--- config.mk ---
export PLATFORM = ihp-sg13g2
export DESIGN_NAME = scrambler_tx_sequencer_flat
export DESIGN_NICKNAME = d
export VERILOG_FILES = /design/src/rtl/scrambler_tx_sequencer_if.sv /design/src/rtl/scrambler_tx_sequencer.sv /design/src/flat_wrapper.sv
export SDC_FILE = /design/constraint.sdc
export NUM_CORES = 1
export LEC_CHECK = 0
export ABC_AREA = 0
export BUFFER_PORTS_ARGS = -buffer_cell sg13g2_buf_2
export CORE_MARGIN = 22
export CORE_UTILIZATION = 35
export CTS_CLUSTER_DIAMETER = 60
export DETAILED_ROUTE_END_ITERATION = 6
export PLACE_DENSITY = 0.63
export SLEW_MARGIN = 40
export SYNTH_ARGS = -nofsm -noshare
export SYNTH_HDL_FRONTEND = slang
export SYNTH_SLANG_ARGS = --single-unit
--- constraint.sdc ---
create_clock -name CLK -period 1.25 [get_ports CLK]
set_input_delay 0.125 -clock CLK [delete_from_list [all_inputs] [get_ports CLK]]
set_output_delay 0.125 -clock CLK [all_outputs]
set_load 0.02 [all_outputs]
--- src/rtl/scrambler_tx_sequencer_if.sv ---
// Upstream block bus: one 66-bit block (sync header + payload) per valid/ready transfer.
interface scrambler_tx_sequencer_if #(
  parameter int unsigned HDR_W     = 2,
  parameter int unsigned PAYLOAD_W = 64
);
  logic                 blk_valid;
  logic                 blk_ready;
  logic [HDR_W-1:0]     blk_header;
  logic [PAYLOAD_W-1:0] blk_payload;

  modport master (
    output blk_valid,
    output blk_header,
    output blk_payload,
    input  blk_ready
  );

  modport slave (
    input  blk_valid,
    input  blk_header,
    input  blk_payload,
    output blk_ready
  );
endinterface

--- src/rtl/scrambler_tx_sequencer.sv ---
// 64b/66b transmit sequencer: serializes header bits in the clear and payload bits
// through an external x^58+x^39+1 scrambler, owning its clear and enable.
module scrambler_tx_sequencer #(
  parameter int unsigned PAYLOAD_W = 64,
  parameter int unsigned HDR_W     = 2,
  parameter int unsigned CNT_W     = 16
) (
  input  logic                    CLK,
  input  logic                    reset,
  scrambler_tx_sequencer_if.slave blk,
  input  logic                    reinit,
  output logic                    scr_reset,
  output logic                    scr_enable,
  output logic                    scr_bit_in,
  input  logic                    scr_bit_out,
  output logic                    ser_bit,
  output logic                    ser_valid,
  output logic                    hdr_err,
  output logic [CNT_W-1:0]        blk_count
);

  localparam int unsigned MAX_W     = (PAYLOAD_W > HDR_W) ? PAYLOAD_W : HDR_W;
  localparam int unsigned BIT_CNT_W = (MAX_W > 1) ? $clog2(MAX_W) : 1;
  localparam logic [BIT_CNT_W-1:0] HDR_LAST = BIT_CNT_W'(HDR_W - 1);
  localparam logic [BIT_CNT_W-1:0] PAY_LAST = BIT_CNT_W'(PAYLOAD_W - 1);

  typedef enum logic [1:0] {
    INIT = 2'd0,
    IDLE = 2'd1,
    HDR  = 2'd2,
    PAY  = 2'd3
  } state_t;

  state_t               state;
  logic [BIT_CNT_W-1:0] cnt;
  logic [HDR_W-1:0]     hdr_sr;
  logic [PAYLOAD_W-1:0] pay_sr;
  logic                 reinit_pend;

  logic ready;
  logic xfer;
  logic last_hdr;
  logic last_pay;
  logic bad_hdr;

  assign last_hdr = (state == HDR) && (cnt == HDR_LAST);
  assign last_pay = (state == PAY) && (cnt == PAY_LAST);
  assign bad_hdr  = (blk.blk_header == '0) || (blk.blk_header == '1);
  assign xfer     = blk.blk_valid && ready;

  // Acceptance window: idle, or the last payload bit so blocks chain without a bubble.
  always_comb begin
    ready = 1'b0;
    case (state)
      IDLE:    ready = !reinit_pend;
      PAY:     ready = last_pay && !reinit_pend && !reinit;
      default: ready = 1'b0;
    endcase
  end

  assign blk.blk_ready = ready;

  // Gated by reset so the clear stays low while held in reset, though state reads INIT.
  assign scr_reset  = (state == INIT) && reset;
  assign scr_enable = (state == PAY);
  assign scr_bit_in = (state == PAY) ? pay_sr[0] : 1'b0;
  assign ser_valid  = (state == HDR) || (state == PAY);

  // Payload bits return through the scrambler in the same cycle.
  always_comb begin
    ser_bit = 1'b0;
    case (state)
      HDR:     ser_bit = hdr_sr[0];
      PAY:     ser_bit = scr_bit_out;
      default: ser_bit = 1'b0;
    endcase
  end

  always_ff @(posedge CLK or negedge reset) begin
    if (!reset) begin
      state       <= INIT;
      cnt         <= '0;
      hdr_sr      <= '0;
      pay_sr      <= '0;
      reinit_pend <= 1'b0;
      hdr_err     <= 1'b0;
      blk_count   <= '0;
    end else begin
      hdr_err <= xfer && bad_hdr;

      if (xfer) begin
        hdr_sr <= blk.blk_header;
        pay_sr <= blk.blk_payload;
      end else if (state == HDR) begin
        hdr_sr <= hdr_sr >> 1;
      end else if (state == PAY) begin
        pay_sr <= pay_sr >> 1;
      end

      if (reinit) begin
        reinit_pend <= 1'b1;
      end

      case (state)
        INIT: begin
          state       <= IDLE;
          reinit_pend <= reinit;
        end
        IDLE: begin
          if (reinit_pend) begin
            state <= INIT;
          end else if (xfer) begin
            state <= HDR;
            cnt   <= '0;
          end
        end
        HDR: begin
          if (last_hdr) begin
            state <= PAY;
            cnt   <= '0;
          end else begin
            cnt <= cnt + BIT_CNT_W'(1);
          end
        end
        PAY: begin
          if (last_pay) begin
            blk_count <= blk_count + CNT_W'(1);
            cnt       <= '0;
            if (xfer) begin
              state <= HDR;
            end else if (reinit_pend || reinit) begin
              state <= INIT;
            end else begin
              state <= IDLE;
            end
          end else begin
            cnt <= cnt + BIT_CNT_W'(1);
          end
        end
        default: state <= INIT;
      endcase
    end
  end

endmodule

--- src/flat_wrapper.sv ---
// flat-port wrapper written by rule: the top's interface ports become plain ports
module scrambler_tx_sequencer_flat 
#(
  parameter int unsigned PAYLOAD_W = 64,
  parameter int unsigned HDR_W     = 2,
  parameter int unsigned CNT_W     = 16
)
  (CLK, reset, reinit, scr_reset, scr_enable, scr_bit_in, scr_bit_out, ser_bit, ser_valid, hdr_err, blk_count, blk_blk_valid, blk_blk_header, blk_blk_payload, blk_blk_ready);
  scrambler_tx_sequencer_if #(.HDR_W(HDR_W), .PAYLOAD_W(PAYLOAD_W)) blk_i ();
  input  logic CLK;
  input  logic reset;
  input  logic reinit;
  output logic scr_reset;
  output logic scr_enable;
  output logic scr_bit_in;
  input  logic scr_bit_out;
  output logic ser_bit;
  output logic ser_valid;
  output logic hdr_err;
  output logic [CNT_W-1:0] blk_count;
  input wire logic [$bits(blk_i.blk_valid)-1:0] blk_blk_valid;
  input wire logic [$bits(blk_i.blk_header)-1:0] blk_blk_header;
  input wire logic [$bits(blk_i.blk_payload)-1:0] blk_blk_payload;
  output wire logic [$bits(blk_i.blk_ready)-1:0] blk_blk_ready;
  assign blk_i.blk_valid = blk_blk_valid;
  assign blk_i.blk_header = blk_blk_header;
  assign blk_i.blk_payload = blk_blk_payload;
  assign blk_blk_ready = blk_i.blk_ready;
  scrambler_tx_sequencer #(.PAYLOAD_W(PAYLOAD_W), .HDR_W(HDR_W), .CNT_W(CNT_W)) u_core (.CLK(CLK), .reset(reset), .blk(blk_i), .reinit(reinit), .scr_reset(scr_reset), .scr_enable(scr_enable), .scr_bit_in(scr_bit_in), .scr_bit_out(scr_bit_out), .ser_bit(ser_bit), .ser_valid(ser_valid), .hdr_err(hdr_err), .blk_count(blk_count));
endmodule
## After elaboration in Yosys (flattened, before gate mapping)

Cells that the tools add are included.

| word-level totals | value |
|---|---|
| register bits | 92 |
| word-level logic and storage cells | 65 |
| input bits | 71 |
| memory bits (read-only) | 0 |
| output and inout bits | 23 |
| latch bits | 0 |
| memories | 0 |
| RAM bits | 0 |

| operators by class | value |
|---|---|
| add/subtract/negate cells | 2 |
| reductions and logical operators | 22 |
| shifts and indexed selects | 0 |
| multiply operators | 0 |
| div/mod/pow operators | 0 |
| equal/unequal tests | 12 |
| $lt $le $gt $ge | 0 |
| bitwise logic cells | 0 |
| multiplexer cells | 22 |

Operators with widths:

| operator | number |
|---|---|
| two-way mux 64 bit | 3 |
| two-way mux 6 bit | 4 |
| one-hot mux 6 bit (3 select lines) | 1 |
| adder 16 x 1 -> 16 bit (second input constant) | 1 |
| two-way mux 2 bit | 7 |
| != test 2 x 1 -> 1 bit (second input constant) | 4 |
| one-hot mux 2 bit (4 select lines) | 1 |
| logical AND 1 bit | 7 |
| adder 6 x 1 -> 6 bit (second input constant) | 1 |
| == test 2 bit (second input constant) | 3 |
| == test 6 x 1 -> 1 bit (second input constant) | 1 |
| == test 6 bit (second input constant) | 1 |
| AND reduction 3 bit | 2 |
| nonzero test 2 bit | 3 |
| zero test 2 bit | 2 |
| two-way mux 1 bit | 4 |
| one-hot mux 1 bit (2 select lines) | 2 |
| AND reduction 2 bit | 2 |
| logical OR 1 bit | 3 |
| != test 3 x 1 -> 1 bit (second input constant) | 1 |
| nonzero test 3 bit | 1 |
| == test 2 x 1 -> 1 bit (second input constant) | 1 |
| zero test 1 bit | 2 |
| != test 2 bit (second input constant) | 1 |

## Logic depth before layout (Yosys ltp)

Gate-level depths: netlist of the first run.

| logic depth | value |
|---|---|
| word-level depth | 9 |
| depth in mapped cells | 8 |
| mapped depth without buffers | 4 |

## Worst setup path after synthesis of the first run

OpenSTA, ideal clock, no wires.

| timing path | value |
|---|---|
| path kind | reg2reg |
| start | register u_core.state[1] |
| end | register u_core.blk_count[10] |
| clock period less this slack | 1.247 ns |
| arrival | 1.123 ns |
| slack | 0.003 ns |
| library setup time | 0.125 ns |
| buffers on the path | 0 |
| required time | 1.125 ns |
| stages on the path, launching flop included | 5 |
| cells stage by stage | dfrbpq_1 -> nand4_1 -> nor4_2 -> nand4_1 -> xnor2_1 |

| between the ends | value |
|---|---|
| cells in the longest elaborated chain, start to end | 3 |

Ends and longest elaborated chain:

| item | line | text |
|---|---|---|
| from (decl) | scrambler_tx_sequencer.sv:34 | `state_t state;` |
| from (signal assigned) | scrambler_tx_sequencer.sv:81 | `state <= INIT;` |
| from (signal assigned) | scrambler_tx_sequencer.sv:106 | `state <= IDLE;` |
| from (signal assigned) | scrambler_tx_sequencer.sv:111 | `state <= INIT;` |
| == test 2 bit (*) | scrambler_tx_sequencer.sv:47, scrambler_tx_sequencer.sv:104 |  |
| logical AND 1 bit | scrambler_tx_sequencer.sv:47 | `assign last_pay = (state == PAY) && (cnt == PAY_LAST);` |
| AND reduction 2 bit (no line) (*) | -- |  |
| to (signal assigned) | scrambler_tx_sequencer.sv:127 | `blk_count <= blk_count + CNT_W'(1);` |
| to (decl) | scrambler_tx_sequencer.sv:19 | `output logic [CNT_W-1:0] blk_count` |

Every way passes the cells marked *; elsewhere a longest branch is shown, timed or not.
A chain may end at the register's enable or synchronous reset.

## Final worst setup path of the first run

| timing path | value |
|---|---|
| start | register u_core.cnt[1] |
| end | output port blk_blk_ready |

| between the ends | value |
|---|---|
| cells in the longest elaborated chain, start to end | 5 |

Ends and longest elaborated chain:

| item | line | text |
|---|---|---|
| from (decl) | scrambler_tx_sequencer.sv:35 | `logic [BIT_CNT_W-1:0] cnt;` |
| from (signal assigned) | scrambler_tx_sequencer.sv:122 | `cnt <= cnt + BIT_CNT_W'(1);` |
| from (signal assigned) | scrambler_tx_sequencer.sv:137 | `cnt <= cnt + BIT_CNT_W'(1);` |
| == test 6 bit | scrambler_tx_sequencer.sv:47 |  |
| logical AND 1 bit | scrambler_tx_sequencer.sv:47 |  |
| logical AND 1 bit (2 in series) | scrambler_tx_sequencer.sv:56 | `PAY: ready = last_pay && !reinit_pend && !reinit;` |
| one-hot mux 1 bit (2 select lines) | scrambler_tx_sequencer.sv:54 | `case (state)` |
| to (decl) | flat_wrapper.sv:24 | `output wire logic [$bits(blk_i.blk_ready)-1:0] blk_blk_ready;` |

No other way between the ends.

==> flow_summary.ini, run 1 <==
[clock_tree]
htree_levels = 4
clk_pin_slew_ps = 30
clk_latency_ps = 290
cts_max_path_buffers = 2
clock-root-buffer = buf_8
numCtsBuffers = 17
cts_tree = done
numClockSinks = 92

[worst_setup_path]
rr_worst_depth = 8
cp.arrival_ps = 1210
cp_max_fo = 5
cp-start-kind = register
critPathCaptureType = output port
crit_type = register to output port
r2r_setup_slack_ps = 0
required_ps = 1120

[global_route]
grt_usage = 0.05297
grtUsagemetal3 = 0.08641
grt_overflow = 0
use_metal4 = 0
grt_pass1_vias = 3412
antenna_found_initial = 0
grt_pass1_wl_microns = 23240
grt_use_metal2 = 0.1303
grt_max_degree = 17
busiest_layer = Metal2

[sta]
fmax_ghz = 0.7507
hold_viol = 0
final-setup-viol-count = 1
tns_ps = -82.12
relSlewSlack = 0.9062
maxSlewViolCount = 0
fin_crit_ps = 1332
drv_fanout = 1
period_share = 1.066
finClkSkew_ps = 3.359
tightest_slew_ps = 235.2
rsz0062_at_grt = true
setup_slack_ps = -82.12

[routing]
vias_per_cell = 5.783
wire_per_inst_microns = 28.61
drt_iter0_markers = 93
routed_wl_microns = 15310
final_antenna_net_count = 0
drc = 0
num_vias = 3094
first_pass_iters = 4

[cells_and_area]
layout-drive-gt1-share = 0.2991
layout.nets = 604
final_cell_mix = 127 x mux2_1, 108 x buf_2, 89 x dfrbpq_1
syn2layout_area_growth_pct = 34.39
diodes = 0
postLayoutCoreUtil = 0.4762
fin_area_sq_um = 10990
final_common_cell = mux2_1
fillers = 1293

[power]
peakVddDrop_v = 0.01588
power_density_nw_per_um2 = 1112
total_power_mw = 12.22
power.leakage_nw = 851.0

[place]
io_buffers = 93
gp_congestion = 0.5444
dp_slack_ps = -1.992
place_area_sq_um = 9250
hpwl_microns = 11340

[floorplan]
dieArea_sq_um = 38750
die_w_microns = 196.9
initial_core_util = 0.3543
core-area_sq_um = 23080
die_height_microns = 196.9
tap_cells = 0
num_rows = 40
ioPinCount = 94

[run_status]
violations = max-fanout violations, negative setup slack
status = finished with violations

[hold_path]
worstHoldPathType = input pin to register
whs_path_depth = 2

[yosys]
syn_nets = 422
ys_seq_area_frac = 0.5511
synth_warnings = 1
syn_area_per_cell_sq_um = 23.30
ys_ff_latch = 92
synthCells = 351
synth_cell_types = 26
syn_area_sq_um = 8178

[job]
drv_cap = 0
-- metal layers --
metal   routed length (microns)  up-vias
Metal1                        -     1686
Metal3                     6794       29
Metal5                        0        -
Metal4                      106        0
Metal2                     8407     1379
-- state kept, by name, summed over array words and instances, names as in the netlist --
register            count
u_core.reinit_pend      1
u_core.hdr_err          1
u_core.pay_sr          64
u_core.blk_count       16
u_core.state            2
u_core.cnt              6
u_core.hdr_sr           2
-- per-stage QoR --
| step | hold WS, ps | instances |
|---|---|---|
| floorplan | 221.8 | 351 |
| global placement | 270.4 | 473 |
| detailed placement | 274.6 | 473 |
| CTS | 0.9854 | 508 |
| global route | 0.9854 | 535 |
| finish | 25.09 | 535 |
-- kinds of logic after synthesis --
family	Yosys count	synth area share
AOI/OAI and AO/OA	17	0.02019
muxes	127	0.2818
DFF	92	0.5511
and+or+nand+nor	63	0.07411
buffers and inverters	31	0.03550
xor gates and xnor gates	21	0.03728
-- Yosys cell counts --
cell type    n  area, sq um
nor3_1       3        27.22
dfrbpq_1    92         4507
nor2b_1      1        9.072
inv_1        8        43.55
buf_4        5        72.58
nand3_1     15        136.1
nor3_2       1        16.33
xor2_1       7        101.6
buf_1       10        72.58
buf_8        2        47.17
nand4_1      5        54.43
xnor2_1     14        203.2
a21oi_1      4        36.29
o21ai_1     11        99.79
mux2_1     127         2304
and3_1       1        12.70
nor4_1       1        10.89
a221oi_1     2        29.03
and2_1       6        54.43
nor2_1       7        50.80
and4_1       3        43.55
nand3b_1     2        25.40
nand2_1     13        94.35
nor4_2       2        43.55
buf_2        6        54.43
nand2b_1     3        27.22
-- final cells by class --
type                       count  area [sq um]  area share
clock buffer                  17         749.3     0.06819
timing repair buffer         186          2263      0.2059
inverter                       8         47.17    0.004293
sequential                    92          4512      0.4106
multi-input combinational    228          3397      0.3091
clock inverter                 4         21.77    0.001981
-- power breakdown --
part           internal, mW  switching (mW)  total (mW)
clock                  1.92           0.911        2.83
sequential             5.55           0.342        5.89
combinational          2.26            1.24        3.50
total                  9.73            2.49        12.2
-- path summary, 6_finish.rpt --
check | start | endpoint
max | u_core.cnt[1]$_DFFE_PN0P_ | blk_blk_ready
min | blk_blk_payload[44] | u_core.pay_sr[44]$_DFFE_PN0P_
max reg2reg | u_core.cnt[3]$_DFFE_PN0P_ | u_core.pay_sr[29]$_DFFE_PN0P_
min reg2reg | u_core.blk_count[15]$_DFFE_PN0P_ | u_core.blk_count[15]$_DFFE_PN0P_
max in group asynchronous | reset | u_core.pay_sr[9]$_DFFE_PN0P_
min in group asynchronous | reset | u_core.pay_sr[47]$_DFFE_PN0P_
-- critical path: stages (launching register included) --
cell	delay [ps]
dfrbpq_2	190
buf_8	70
and4_1	180
nand3_1	120
o21ai_1	120
and2_2	150
buf_8	80
-- what timing repair did --
item	in CTS	in global routing
setup endpoints to repair	6	74
setup buffers	11	18
endpoints found under the hold margin	3	11
pin swaps	6	13
hold buffers	3	11
resized for setup	17	42
Note: power is estimated with default switching activity, not from simulation.
==> run 2, diff against run 1 <==
--- a/config.mk
+++ b/config.mk
@@ -9,6 +9,7 @@
 export BUFFER_PORTS_ARGS = -buffer_cell sg13g2_buf_2
 export CORE_MARGIN = 22
 export CORE_UTILIZATION = 35
+export CTS_BUF_LIST = sg13g2_buf_2
 export CTS_CLUSTER_DIAMETER = 60
 export DETAILED_ROUTE_END_ITERATION = 6
 export PLACE_DENSITY = 0.63
==> run 2 against run 1 <==
Net effect:
- the run still ends with max-fanout violations, negative setup slack unresolved
- core utilization up 1.5 points
- register-to-register slack worse by 130 ps
- worst hold slack better by 22 ps
- setup slack worse by 59 ps
- clock power down 68%
- sequential cell count unchanged
- sequential power down 0.8%
- critical endpoint unchanged
- highest routed layer unchanged
==> flow_summary.ini, run 2 (synthesized netlist as in run 1, its figures left out) <==
[run_status]
status = finished with violations
violations = max-fanout violations, negative setup slack

[worst_setup_path]
r2r-start = u_core.cnt[1]$_DFFE_PN0P_
required_ps = 1120
r2r_setup_slack_ps = -130
cpMaxStageDelayCell = dfrbpq_2
critPathCaptureType = output port
path_cells = buf_8 -> and4_1 -> nand3_1 -> o21ai_1 -> and2_2 -> buf_8
rr_worst_depth = 12
r2r-end = u_core.state[0]$_DFFE_PN0P_
cp_max_fo = 5
cpPeakStageDelay_ps = 210
cpMostUsedCell = buf_8
path_delay_family = simple AND/OR/NAND/NOR gates
cp-start-kind = register
crit_buf_inv = 2
crit_type = register to output port
cp.arrival_ps = 1270

[sta]
setup_slack_ps = -141.6
maxSlewViolCount = 0
drv_fanout = 1
final-setup-viol-count = 52
rsz0062_at_grt = true
fin_crit_ps = 1392
tightest_slew_ps = 230.9
hold_viol = 0
finClkSkew_ps = 19.20
tns_ps = -1064
period_share = 1.113
relSlewSlack = 0.9079
fmax_ghz = 0.7186

[cells_and_area]
final_common_cell = buf_2
syn2layout_area_growth_pct = 38.50
largest_reg_flops = 64
fillers = 1270
top_register = u_core.pay_sr
reg_top3 = u_core.pay_sr: 64 flops, u_core.blk_count: 16 flops, u_core.cnt: 6 flops
layout-drive-gt1-share = 0.2821
layout.nets = 661
final_cell_mix = 128 x buf_2, 127 x mux2_1, 89 x dfrbpq_1
diodes = 0

[floorplan]
ioPinCount = 94
die_height_microns = 196.9
core-area_sq_um = 23080
initial_core_util = 0.3543
die_w_microns = 196.9
num_rows = 40
dieArea_sq_um = 38750
tap_cells = 0

[power]
total_power_mw = 10.49
power_density_nw_per_um2 = 926.5
peakVddDrop_v = 0.008278
power.leakage_nw = 830.3

[routing]
drc = 0
drt_iter0_markers = 106
wire_per_inst_microns = 27.19
wl_metal2_microns = 8849
dr_wl_metal3_microns = 7050
top_layer = Metal4
first_pass_iters = 5
routed_wl_microns = 16100
num_vias = 3366
final_antenna_net_count = 0
wl_metal4_microns = 196
vias_per_cell = 5.686

[hold_path]
hp-start = blk_blk_valid
worstHoldPathType = input pin to register
whs_path_depth = 4
min_to = u_core.state[0]$_DFFE_PN0P_

[clock_tree]
htree_levels = 4
clock-root-buffer = buf_2
numClockSinks = 92
numCtsBuffers = 17
clk_pin_slew_ps = 80
cts_max_path_buffers = 2
cts_tree = done
clk_latency_ps = 350

[place]
dp_slack_ps = -1.992
gp_congestion = 0.5444
io_buffers = 93
hpwl_microns = 11340

[global_route]
antenna_found_initial = 0
grt_pass1_vias = 3736
grt_max_degree = 17
grt_overflow = 0
grt_usage = 0.05677
grt_pass1_wl_microns = 25090

[job]
drv_cap = 0
## run 2: what timing repair did
item / in CTS / in global routing
hold buffers: 67 / 1
cloned: 0 / 0
hold endpoints to repair: 67 / 1
setup buffers: 23 / 10
resized for setup: 37 / 32
setup endpoints to repair: 21 / 85
pin swaps: 11 / 10
## run 2: area by class of cell
cell class	instances	area, sq um	share of cell area
clock buffers	17	154.2	0.01362
inverters	8	47.17	0.004165
clock inverters	4	21.77	0.001922
repair buffers	243	3193	0.2820
multi-input cells	228	3397	0.2999
flip-flops and latches	92	4512	0.3984
## run 2: worst max path at each step
stage / from / to / slack, ps / cells after the start
5_1_grt: u_core.cnt[1]$_DFFE_PN0P_ / blk_blk_ready / -270 / 6
4_1_cts: u_core.cnt[2]$_DFFE_PN0P_ / blk_blk_ready / -150 / 6
3_3_place_gp: u_core.state[0]$_DFFE_PN0P_ / u_core.pay_sr[30]$_DFFE_PN0P_ / 10 / 6
3_5_place_dp: u_core.state[0]$_DFFE_PN0P_ / u_core.pay_sr[23]$_DFFE_PN0P_ / -2 / 6
6_report: u_core.cnt[1]$_DFFE_PN0P_ / blk_blk_ready / -140 / 6
2_1_floorplan: u_core.state[1]$_DFFE_PN0P_ / u_core.blk_count[10]$_DFFE_PN0P_ / 3 / 4
## run 2: where the power goes
part,switching (mW),internal [mW]
logic,1.28,2.46
clock network,0.637,0.276
registers,0.345,5.49
## run 2: stage by stage
step | hold slack (ps) | util | std cells | area (sq um)
after CTS | 11.39 | 0.4722 | 584 | 10900
after global routing | 30.90 | 0.4907 | 592 | 11330
after global placement | 270.4 | 0.4008 | 473 | 9250
after detailed placement | 274.6 | 0.4008 | 473 | 9250
after floorplan | 221.8 | - | 351 | 8178
final | 47.58 | 0.4907 | 592 | 11330
## run 2: layer usage
metal | track usage | up-vias
Metal5 | 0 | -
Metal4 | 0 | 0
Metal3 | 0.09022 | 33
Metal2 | 0.1427 | 1539
Metal1 | - | 1794
## run 2: worst min-delay path: cells and delay by family
kind / cells / cell delay, ps
and+or+nand+nor: 1 / 40
buffers and inverters: 1 / 70
AOI/OAI and AO/OA: 2 / 140
==> run 3, diff against run 2 <==
--- a/config.mk
+++ b/config.mk
@@ -5,14 +5,13 @@
 export SDC_FILE = /design/constraint.sdc
 export NUM_CORES = 1
 export LEC_CHECK = 0
-export ABC_AREA = 0
-export BUFFER_PORTS_ARGS = -buffer_cell sg13g2_buf_2
 export CORE_MARGIN = 22
 export CORE_UTILIZATION = 35
 export CTS_BUF_LIST = sg13g2_buf_2
 export CTS_CLUSTER_DIAMETER = 60
 export DETAILED_ROUTE_END_ITERATION = 6
-export PLACE_DENSITY = 0.63
+export DONT_BUFFER_PORTS = 1
+export PLACE_DENSITY = 0.58
 export SLEW_MARGIN = 40
 export SYNTH_ARGS = -nofsm -noshare
 export SYNTH_HDL_FRONTEND = slang
==> run 3 against run 2 <==
Net effect:
- sequential cell count unchanged
- the run ends with negative hold slack, max-fanout violations, negative setup slack unresolved
- clock skew decreased by 11 ps
- routed wire length decreased by 3.8%
- register-to-register slack improved by 130 ps
- power decreased by 0.14%
- sequential power about the same
- non-clock buffer count decreased by 100
==> flow_summary.ini, run 3 (synthesized netlist as in run 1, its figures left out) <==
[run_status]
status = finished with violations
violations = negative hold slack, max-fanout violations, negative setup slack

[clock_tree]
clk_latency_ps = 360
cts_max_path_buffers = 2
cts_tree = done
numClockSinks = 92
numCtsBuffers = 17
clk_pin_slew_ps = 80
htree_levels = 4
clock-root-buffer = buf_2

[worst_setup_path]
cpPeakStageDelay_ps = 210
critPathCaptureType = output port
rr_worst_depth = 7
crit_type = register to output port
path_delay_family = simple AND/OR/NAND/NOR gates
cpMaxStageDelayCell = dfrbpq_2
required_ps = 1120
r2r_setup_slack_ps = 0
cp_max_fo = 2
crit_buf_inv = 1
path_cells = buf_8 -> and4_1 -> nand3_1 -> o21ai_1 -> and2_2
r2r-end = u_core.pay_sr[42]$_DFFE_PN0P_
cp.arrival_ps = 1210
r2r-start = u_core.state[0]$_DFFE_PN0P_
cp-start-kind = register

[power]
power_density_nw_per_um2 = 1000
p_sw_frac = 0.2117
power_frac_comb = 0.354
p_clk_frac = 0.088
power.leakage_nw = 876.3
p_switching_mw = 2.218
p_int_mw = 8.259
peakVddDrop_v = 0.008589
p_seq_frac = 0.559

[routing]
drt_iter0_markers = 105
routed_wl_microns = 15490
first_pass_iters = 4
vias_per_cell = 6.116
dr_wl_metal3_microns = 6269
final_antenna_net_count = 0
wl_metal2_microns = 9068
num_vias = 3009
wl_metal4_microns = 148
drc = 0
wire_per_inst_microns = 31.47

[global_route]
grt_pass1_wl_microns = 23470
grt_overflow = 0
grt_usage = 0.05516
grt_pass1_vias = 3378
grt_max_degree = 94
antenna_found_initial = 0

[place]
dp.cells = 380
gp_congestion = 0.5190
io_buffers = 0
hpwl_microns = 10820
dp_slack_ps = 66.57
place_area_sq_um = 8361

[floorplan]
num_rows = 40
core-area_sq_um = 23080
die_w_microns = 196.9
ioPinCount = 94
initial_core_util = 0.3543
dieArea_sq_um = 38750
tap_cells = 0
die_height_microns = 196.9

[hold_path]
worstHoldPathType = input pin to async pin

[cells_and_area]
final_cell_mix = 127 x mux2_1, 87 x dfrbpq_1, 69 x dlygate4sd3_1
final_common_cell = mux2_1
reg_top3 = u_core.pay_sr: 64 flops, u_core.blk_count: 16 flops, u_core.cnt: 6 flops
fin_area_sq_um = 10480
diodes = 0
layout.cells.non_filler = 492
fillers = 1304
layout-drive-gt1-share = 0.1504
syn2layout_area_growth_pct = 28.13
layout.nets = 561
largest_reg_flops = 64
top_register = u_core.pay_sr

[sta]
whs_ps = -139.5
rsz0062_at_grt = true
tns_ps = -82.34
relSlewSlack = 0.9104
setup_slack_ps = -82.34
tightest_slew_ps = 224.6
finClkSkew_ps = 8.000
period_share = 1.066
drv_fanout = 1
final-setup-viol-count = 1
hold_viol = 92
maxSlewViolCount = 0
fmax_ghz = 0.7506
fin_crit_ps = 1332

[job]
drv_cap = 0
==> run 3: area by class of cell <==
type | count | area, sq um | share of cell area
clock inverter | 4 | 21.77 | 0.002078
timing repair buffer | 143 | 2315 | 0.2210
inverter | 8 | 59.88 | 0.005714
clock buffer | 17 | 154.2 | 0.01472
sequential | 92 | 4516 | 0.4310
multi-input combinational | 228 | 3411 | 0.3255
==> run 3: timing repair <==
item,CTS,global route
hold buffers,68,1
endpoints found under the hold margin,162,93
pin swaps,9,13
setup buffers,17,12
endpoints found under the setup margin,5,83
resized for setup,31,59
==> run 3: power groups by stage <==
stage / Clock (mW) / Sequential (mW) / Combinational, mW
2_1_floorplan: 0 / 5.81 / 2.64
3_3_place_gp: 0 / 5.91 / 3.01
3_5_place_dp: 0 / 5.91 / 3.07
4_1_cts: 0.968 / 5.87 / 3.48
5_1_grt: 1.08 / 5.93 / 4.02
6_report: 0.919 / 5.85 / 3.71
==> run 3: how the worst max path moves through the flow <==
stage / from / to / depth (start not counted)
after floorplan: u_core.state[1]$_DFFE_PN0P_ / u_core.blk_count[10]$_DFFE_PN0P_ / 4
after global placement: u_core.cnt[5]$_DFFE_PN0P_ / u_core.blk_count[15]$_DFFE_PN0P_ / 6
after detailed placement: u_core.cnt[5]$_DFFE_PN0P_ / u_core.blk_count[15]$_DFFE_PN0P_ / 6
after CTS: u_core.cnt[0]$_DFFE_PN0P_ / blk_blk_ready / 5
after global routing: u_core.cnt[3]$_DFFE_PN0P_ / blk_blk_ready / 5
final: u_core.cnt[0]$_DFFE_PN0P_ / blk_blk_ready / 5
==> run 3: per-layer routing <==
layer / up-vias / global-route usage / part of all wire
Metal5: - / 0 / 0
Metal4: 0 / 0.0004608 / 0.0096
Metal3: 28 / 0.08233 / 0.40
Metal2: 1387 / 0.1451 / 0.59
Metal1: 1594 / - / -
==> run 3: through the flow <==
stage	total power [mW]	util	hold slack, ps
finish	10.48	0.4540	-139.5
global route	11.03	0.4540	-177.1
CTS	10.31	0.4295	-133.4
detailed placement	8.980	0.3623	240.8
global placement	8.916	0.3623	227.6
floorplan	8.458	-	221.8
